$ cat src/rtl/lsu_arb_pkg.sv
// Shared types and defaults for the two-port LSU arbiter.
// Latency: n/a (types and constants only).
// Backpressure: n/a.
package lsu_arb_pkg;

  typedef enum logic [1:0] {
    IDLE = 2'd0,
    OWN0 = 2'd1,
    OWN1 = 2'd2
  } owner_e;

  typedef enum logic {
    P0 = 1'b0,
    P1 = 1'b1
  } port_e;

  localparam int LSU_ARB_MAX_BURST_DEF = 4;

  // Burst counter width; holds MAX_BURST values up to 15.
  localparam int LSU_ARB_CNT_W = 4;

endpackage

$ cat src/rtl/lsu_arb_pick.sv
// Combinational round-robin winner pick with a bounded burst length.
// Latency: 0 cycles (pure combinational).
// Backpressure: a losing requester gets no winner slot and must hold its request.
//
// Ports:
//   i_owner, i_cnt, i_last : registered arbiter state
//   i_req0, i_req1         : current requests (already masked by reset)
//   o_win_vld, o_win       : a winner exists / which port it is
module lsu_arb_pick
  import lsu_arb_pkg::*;
#(
  parameter int MAX_BURST = LSU_ARB_MAX_BURST_DEF
) (
  input  owner_e                   i_owner,
  input  logic [LSU_ARB_CNT_W-1:0] i_cnt,
  input  port_e                    i_last,
  input  logic                     i_req0,
  input  logic                     i_req1,
  output logic                     o_win_vld,
  output port_e                    o_win
);

  localparam logic [LSU_ARB_CNT_W-1:0] MAX_B = LSU_ARB_CNT_W'(MAX_BURST);

  always_comb begin
    o_win_vld = i_req0 | i_req1;
    o_win     = P0;
    if (i_req0 && i_req1) begin
      // Contention: the owner keeps the port until its burst budget is spent.
      // Without an owner, the port not served last goes first.
      unique case (i_owner)
        OWN0:    o_win = (i_cnt < MAX_B) ? P0 : P1;
        OWN1:    o_win = (i_cnt < MAX_B) ? P1 : P0;
        default: o_win = (i_last == P0) ? P1 : P0;
      endcase
    end else if (i_req1) begin
      o_win = P1;
    end
  end

endmodule

$ cat src/rtl/lsu_arbiter.sv
// Two-port round-robin arbiter in front of the LSU with bounded bursts.
// Latency: grant in the request cycle; load data returns 1 cycle after grant.
// Backpressure: a non-granted requester holds addr/we/wdata until o_gntX.
//
// Ports:
//   i_clk, i_reset                 : clock, synchronous active-high reset
//   i_reqX/i_weX/i_addrX/i_wdataX  : requester X beat (X = 0 core, 1 debug)
//   o_gntX                         : beat accepted this cycle
//   o_rvalidX/o_rdataX             : registered load response to requester X
//   o_lsu_addr/o_st_data/o_lsu_wren: drive to lsu
//   i_ld_data                      : combinational read data from lsu
module lsu_arbiter
  import lsu_arb_pkg::*;
#(
  parameter int ADDR_W    = 32,
  parameter int DATA_W    = 32,
  parameter int MAX_BURST = LSU_ARB_MAX_BURST_DEF
) (
  input  logic              i_clk,
  input  logic              i_reset,
  input  logic              i_req0,
  input  logic              i_req1,
  input  logic              i_we0,
  input  logic              i_we1,
  input  logic [ADDR_W-1:0] i_addr0,
  input  logic [ADDR_W-1:0] i_addr1,
  input  logic [DATA_W-1:0] i_wdata0,
  input  logic [DATA_W-1:0] i_wdata1,
  output logic              o_gnt0,
  output logic              o_gnt1,
  output logic              o_rvalid0,
  output logic              o_rvalid1,
  output logic [DATA_W-1:0] o_rdata0,
  output logic [DATA_W-1:0] o_rdata1,
  output logic [ADDR_W-1:0] o_lsu_addr,
  output logic [DATA_W-1:0] o_st_data,
  output logic              o_lsu_wren,
  input  logic [DATA_W-1:0] i_ld_data
);

  localparam logic [LSU_ARB_CNT_W-1:0] MAX_B = LSU_ARB_CNT_W'(MAX_BURST);

  owner_e                   owner_q, owner_d;
  logic [LSU_ARB_CNT_W-1:0] cnt_q, cnt_d;
  port_e                    last_q, last_d;

  logic  req0_m, req1_m;
  logic  win_vld;
  port_e win;
  logic  win_is_owner;
  logic  ld0, ld1;

  // Requests are ignored while reset is held, so no grant or LSU drive leaks out.
  assign req0_m = i_req0 & ~i_reset;
  assign req1_m = i_req1 & ~i_reset;

  lsu_arb_pick #(
    .MAX_BURST (MAX_BURST)
  ) u_pick (
    .i_owner   (owner_q),
    .i_cnt     (cnt_q),
    .i_last    (last_q),
    .i_req0    (req0_m),
    .i_req1    (req1_m),
    .o_win_vld (win_vld),
    .o_win     (win)
  );

  assign o_gnt0 = win_vld && (win == P0);
  assign o_gnt1 = win_vld && (win == P1);

  assign win_is_owner = ((owner_q == OWN0) && (win == P0)) ||
                        ((owner_q == OWN1) && (win == P1));

  always_comb begin
    o_lsu_addr = '0;
    o_st_data  = '0;
    o_lsu_wren = 1'b0;
    if (o_gnt0) begin
      o_lsu_addr = i_addr0;
      o_st_data  = i_wdata0;
      o_lsu_wren = i_we0;
    end else if (o_gnt1) begin
      o_lsu_addr = i_addr1;
      o_st_data  = i_wdata1;
      o_lsu_wren = i_we1;
    end
  end

  always_comb begin
    owner_d = owner_q;
    cnt_d   = cnt_q;
    last_d  = last_q;
    if (win_vld) begin
      last_d = win;
      if (win_is_owner) begin
        // Saturate so a lone streamer yields immediately once the other port asks.
        cnt_d = (cnt_q < MAX_B) ? cnt_q + 1'b1 : cnt_q;
      end else begin
        owner_d = (win == P0) ? OWN0 : OWN1;
        cnt_d   = LSU_ARB_CNT_W'(1);
      end
    end else begin
      owner_d = IDLE;
      cnt_d   = '0;
    end
  end

  assign ld0 = o_gnt0 & ~i_we0;
  assign ld1 = o_gnt1 & ~i_we1;

  always_ff @(posedge i_clk) begin
    if (i_reset) begin
      owner_q   <= IDLE;
      cnt_q     <= '0;
      last_q    <= P1;
      o_rvalid0 <= 1'b0;
      o_rvalid1 <= 1'b0;
      o_rdata0  <= '0;
      o_rdata1  <= '0;
    end else begin
      owner_q   <= owner_d;
      cnt_q     <= cnt_d;
      last_q    <= last_d;
      o_rvalid0 <= ld0;
      o_rvalid1 <= ld1;
      // Response data is only updated by a load, so it holds across stores/idle.
      if (ld0) o_rdata0 <= i_ld_data;
      if (ld1) o_rdata1 <= i_ld_data;
    end
  end

endmodule

$ cat config.mk
export PLATFORM = ihp-sg13g2
export DESIGN_NAME = lsu_arbiter
export DESIGN_NICKNAME = d
export VERILOG_FILES = /design/src/rtl/lsu_arb_pkg.sv /design/src/rtl/lsu_arb_pick.sv /design/src/rtl/lsu_arbiter.sv
export SDC_FILE = /design/constraint.sdc
export NUM_CORES = 1
export LEC_CHECK = 0
export BUFFER_PORTS_ARGS = -buffer_cell sg13g2_buf_2
export CAP_MARGIN = 20
export CORE_MARGIN = 20
export CORE_UTILIZATION = 30
export CTS_BUF_LIST = sg13g2_buf_8
export DETAILED_ROUTE_END_ITERATION = 6
export PLACE_DENSITY = 0.56
export SETUP_SLACK_MARGIN = 0.05
export SLEW_MARGIN = 0
export SYNTH_ARGS = -nofsm -noshare
export SYNTH_HDL_FRONTEND = slang
export SYNTH_SLANG_ARGS = --single-unit
$ cat constraint.sdc
create_clock -name i_clk -period 4.5 [get_ports i_clk]
set_clock_uncertainty 0.1 [all_clocks]
set_input_delay 0.9 -clock i_clk [delete_from_list [all_inputs] [get_ports i_clk]]
set_output_delay 0.9 -clock i_clk [all_outputs]
set_load 0.05 [all_outputs]
# Word-level counts from Yosys, hierarchy flattened
# Index checks and enable logic that the tools add are counted.
# W data, S select, Z words.
# word_totals
reg_bits	73
inputBits	166
out_inout_bits	133
wordCells	47
# classes
n_addsub	1
n_lt_le_gt_ge	1
eq_ne	3
n_mux	15
n_bitwise	11
reduce_logical	8
# op_table
operator	n
$mux W32	4
$mux W1	9
$not A1 Y1	6
$logic_and A1 B1 Y1	5
$add A4 B1 Y4 const B	1
$and A1 B1 Y1	4
$lt A4 B3 Y1 const B	1
$reduce_or A3 Y1	1
$eq A2 B1 Y1 const B	1
$eq A2 B2 Y1 const B	1
$mux W2	1
$ne A2 B1 Y1 const B	1
$pmux W1 S2	1
$reduce_or A2 Y1	1
$logic_or A1 B1 Y1	1
$or A1 B1 Y1	1

# Logic depth before layout (Yosys ltp)
# logic_depth
ltp_word	9
depth_mapped	9
mapped_depth_nobuf	5

# Cells and area by module
# A second synthesis with hierarchy kept.
# unflattened
cells_unflattened	449
area_unflattened_um2	8112.1
# modules_own_cells
mod	n_inst	cells_per_inst	area_per_inst_um2	seq_area_each_um2
lsu_arbiter	1	439	8010.5	3576.2
lsu_arb_pick	1	10	101.6	0.0

# Worst setup path after synthesis
# OpenSTA, ideal clock, no wires.
# synth_timing
kind	input -> output
from	input i_req0
to	output o_gnt0
t_arrival_ps	1813
t_required_ps	3500
path_slack_ps	1687
cell_stages	9
n_path_buf	4
path_cell_list	nand2_1 > o21ai_1 > a21o_1 > buf_4 > nor2_2 > buf_8 > buf_16 > buf_16 > nor2b_1
# synth_via
elab_chain_cells	5
elab_cells_between_ends	6
# synth_lines
item	line_no	source
start, declared	lsu_arbiter.sv:21	input logic i_req0,
$and A1 B1 Y1 (*)	lsu_arbiter.sv:54	assign req0_m = i_req0 & ~i_reset;
$logic_and A1 B1 Y1	lsu_arb_pick.sv:28	if (i_req0 && i_req1) begin
$mux W1	lsu_arb_pick.sv:28	
$not A1 Y1	n/a	
$logic_and A1 B1 Y1 (*)	lsu_arbiter.sv:69	assign o_gnt0 = win_vld && (win == P0);
end, declared	lsu_arbiter.sv:29	output logic o_gnt0,
# Mark *: on every way between the ends. The rest lies on a longest branch, timed or not.

# Worst setup path in the final report
# layout_timing
from	input i_req0
to	output o_lsu_addr[21]
# layout_via
elab_chain_cells	6
elab_cells_between_ends	9
# layout_lines
item	line_no	source
$and A1 B1 Y1 (*)	lsu_arbiter.sv:54	
$logic_and A1 B1 Y1	lsu_arb_pick.sv:28	
$mux W1	lsu_arb_pick.sv:28	
$logic_and A1 B1 Y1 / $not A1 Y1 (equally long branches)	n/a	
$mux W32 / $logic_and A1 B1 Y1 (equally long branches)	lsu_arbiter.sv:83, lsu_arbiter.sv:69	
$mux W32 (*)	lsu_arbiter.sv:79	if (o_gnt0) begin
end, declared	lsu_arbiter.sv:35	output logic [ADDR_W-1:0] o_lsu_addr,
# Marked as above.

==> results_tabular.tex <==
\begin{tabular}{lr}
\hline
Metric & Value \\
\hline
\multicolumn{2}{l}{\textbf{Outcome}} \\
\quad Result of the run & complete, but fails checks \\
\quad Violations in the final reports & max-fanout violations \\
\multicolumn{2}{l}{\textbf{Timing}} \\
\quad Count of final setup violators & 0 \\
\quad Count of pins over their slew limit & 0 \\
\quad Tcrit/Tclk final & 76.6\% \\
\quad Period minus WS final & 3.45 ns \\
\quad Final Worst Setup Slack & 1.05 ns \\
\quad Setup repair after global routing missed its margin & false \\
\quad Measured slew at the worst slew-check pin & 0.483 ns \\
\quad Final hold violation count & 0 \\
\quad Highest attainable clock frequency & 290 MHz \\
\quad Aggregate negative setup slack & 0 ns \\
\quad Worst slew margin relative to its limit & 80.7\% \\
\quad Number of max-fanout violations in the final report & 1 \\
\multicolumn{2}{l}{\textbf{Global route}} \\
\quad Grt total ovfl & 0 \\
\quad Maximum number of pins on one net before global-route repair & 17 \\
\quad Via count of the first global-routing pass & 4,343 \\
\quad Antenna violations before repair & 0 \\
\quad Overall track demand over capacity in global routing & 6.94\% \\
\quad First-pass GRT wire length & 32,800 um \\
\multicolumn{2}{l}{\textbf{Placement}} \\
\quad GPL Wtd Cong & 0.551 \\
\quad Count of input and output buffers & 298 \\
\quad Instance count after placement with tap cells included & 815 \\
\quad Detailed placement HPWL & 20,600 um \\
\quad Worst setup slack before clock tree synthesis & 1.02 ns \\
\multicolumn{2}{l}{\textbf{Setup path}} \\
\quad Critical setup path kind & primary input to output port \\
\quad Critical Path RT & 3.50 ns \\
\quad Destination of the worst register-to-register timing path & o\_rdata1[4] \\
\quad Worst flop-to-flop path startpoint & cnt\_q[3] \\
\quad Highest fanout seen on the critical path & 8 \\
\quad Data arrival time of the worst path & 2.45 ns \\
\quad Setup slack of the most critical reg-to-reg path & 2.62 ns \\
\quad Crit start category & primary input \\
\quad R2r worst-path depth & 7 \\
\quad Critical path capture point type & output port \\
\multicolumn{2}{l}{\textbf{Clock network}} \\
\quad Hold-fix buffers, CTS & 0 \\
\quad Clock latency on the worst-skew pair & 0.22 ns \\
\quad Number of setup buffers added after CTS & 0 \\
\quad Clock-pin slew on the worst setup and hold paths & 0.03 ns \\
\quad Deepest level of the CTS H-tree & 4 \\
\quad TritonCTS Buffers & 17 \\
\quad Clock tree from TritonCTS & done \\
\quad Master cell of the clock root buffer & sg13g2\_buf\_8 \\
\quad CTS Sinks & 73 \\
\quad Largest buffer count on any clock path & 2 \\
\quad Post\_cts resized & 0 \\
\multicolumn{2}{l}{\textbf{Yosys}} \\
\quad List of most frequent post-synthesis cells & sg13g2\_mux2\_1 (122), sg13g2\_nor2b\_1 (102), sg13g2\_dfrbpq\_1 (73), sg13g2\_and2\_1 (66), sg13g2\_buf\_1 (18) \\
\quad Cell types with the largest area share after synthesis & sg13g2\_dfrbpq\_1 (42\%), sg13g2\_mux2\_1 (26\%), sg13g2\_nor2b\_1 (11\%) \\
\quad Yosys Warn Count & 1 \\
\quad Post-synthesis instance area & 8490 sq um \\
\quad Area fraction of the dominant cell type after synthesis & 42.1\% \\
\quad Top\_reg\_cell synth & sg13g2\_dfrbpq\_1 \\
\quad Cell type contributing the most total cell area after synthesis & sg13g2\_dfrbpq\_1 \\
\quad Mapped Avg Cell Area & 19.4 sq um \\
\quad Part of the Yosys area used for sequential elements & 42.1\% \\
\quad Number of distinct library cells after synthesis & 24 \\
\quad Most repeated cell in the gate-level netlist after synthesis & sg13g2\_mux2\_1 \\
\quad Post-synthesis instance total & 438 \\
\quad \#FFs+latches synth & 73 \\
\multicolumn{2}{l}{\textbf{Finish}} \\
\quad Number of nets in the layout & 1,000 \\
\quad Diode insertion count for antenna repair & 0 \\
\quad Multi-input gate area in the final layout & 4170 sq um \\
\quad Share of final-layout standard cells stronger than drive strength 1 & 38.9\% \\
\quad Area growth syn-to-layout & 38.2\% \\
\quad Post-layout instance count excluding filler cells & 839 \\
\quad Reg area & 3580 sq um \\
\quad Fillers & 1,701 \\
\multicolumn{2}{l}{\textbf{Route}} \\
\quad Number of DRC markers in iteration 0 & 161 \\
\quad Total iterations of the first detailed-routing run & 4 \\
\quad Residual DRC count & 0 \\
\quad Per-cell routed wire length & 28.5 um \\
\quad Detailed-route vias per instance & 4.82 \\
\quad Number of nets with antenna violations after routing & 0 \\
\quad Total wirelength of the detailed-routed design & 23,900 um \\
\quad Via total after detailed routing & 4,042 \\
\multicolumn{2}{l}{\textbf{Min path}} \\
\quad Worst hold path startpoint & cnt\_q[2] \\
\quad Type of the tightest min-delay check & flip-flop to flip-flop \\
\quad Worst Hold Endpoint & cnt\_q[2] \\
\quad Number of cells on the worst hold path & 2 \\
\multicolumn{2}{l}{\textbf{Pwr}} \\
\quad Static leakage & 1.05 uW \\
\quad Power per Cell Area & 155 nW/um\^{}2 \\
\quad Worst IR drop on VDD & 1760 uV \\
\multicolumn{2}{l}{\textbf{Die}} \\
\quad Std-Cell Rows & 43 \\
\quad Die Footprint & 43,400 sq um \\
\quad Tapcell Cnt & 0 \\
\quad Io pins & 299 \\
\quad Die height & 208 um \\
\quad CORE AREA & 27,300 sq um \\
\quad Die width & 208 um \\
\quad Initial core utilization & 31.1\% \\
\multicolumn{2}{l}{\textbf{Flow run}} \\
\quad Number of max-cap violations & 0 \\
\hline
\end{tabular}
==> worst max-delay path, cell delays in order <==
cell,delay [ns]
sg13g2_buf_2,0.08
sg13g2_nand2_1,0.05
sg13g2_o21ai_1,0.06
sg13g2_a21o_1,0.16
sg13g2_nor2_2,0.18
sg13g2_buf_2,0.19
sg13g2_buf_1,0.22
sg13g2_buf_1,0.25
sg13g2_mux2_1,0.21
sg13g2_buf_2,0.14
==> report_power, final <==
part	switching, uW	internal [uW]
combinational	247	178
sequential	12.1	925
clock	181	279
==> layout make-up <==
type	count	area share, %
Clock buffer	17	3.42
Clock inverter	7	0.325
Inverter	2	0.0927
Multi-Input combinational cell	326	35.5
Sequential cell	73	30.5
Tie cell	73	4.51
Timing Repair Buffer	341	25.7
==> per-stage QoR <==
step	cell area, sq um	total power (uW)	utilization [%]	hold WS [ns]
finish	11700	1820	43.0	0.197
global route	11700	1890	43.0	0.211
CTS	11700	1840	43.0	0.198
detailed placement	11300	1370	41.4	0.189
global placement	11300	1370	41.4	0.188
floorplan	9020	1250	-	0.170
==> cells in the final DEF (no fill, tap or decap), drive strengths merged <==
cell type and n:
or2 2, inv 9, nor2b 103, tiehi 73, a21o 1, o21ai 2, nand2 5, mux2 130
and2 66, dfrbpq 73, buf 358, and3 1, nor2 8, xnor2 1, a21oi 2, nand3b 1
a22oi 2, xor2 2
==> flip-flops by register name, indices dropped and copies added (netlist names) <==
signal	count
o_rdata0	32
cnt_q	4
o_rvalid0	1
owner_q	2
o_rdata1	32
o_rvalid1	1
last_q	1
==> cell families (layout without fill, tap and decap cells) <==
| family | after synthesis | after routing | synth area share [%] |
|---|---|---|---|
| muxes | 130 | 130 | 27.9 |
| buffers and inverters | 38 | 367 | 8.76 |
| and+or+nand+nor | 186 | 186 | 19.8 |
| other | 1 | 73 | 0.0855 |
| AOI/OAI and AO/OA | 7 | 7 | 0.832 |
| DFF | 73 | 73 | 42.1 |
| xor gates and xnor gates | 3 | 3 | 0.513 |
==> per-layer routing <==
metal | global-route usage (%) | vias to the layer above | routed length, um
Metal1 | - | 2220 | -
Metal2 | 14.9 | 1788 | 10700
Metal3 | 13.0 | 34 | 13100
Metal4 | 0 | 0 | 105
Metal5 | 0 | - | 0
==> how the worst max path moves through the flow <==
stage / slack (ns) / from / depth (start not counted) / to
floorplan: 1.69 / i_req0 / 9 / o_gnt0
global placement: 1.12 / i_req0 / 10 / o_lsu_addr[23]
detailed placement: 1.02 / i_req0 / 10 / o_lsu_addr[21]
CTS: 1.02 / i_req0 / 10 / o_lsu_addr[22]
global route: 0.93 / i_req0 / 10 / o_lsu_addr[21]
finish: 1.05 / i_req0 / 10 / o_lsu_addr[21]
No activity file was read; power rests on OpenSTA's default activity.
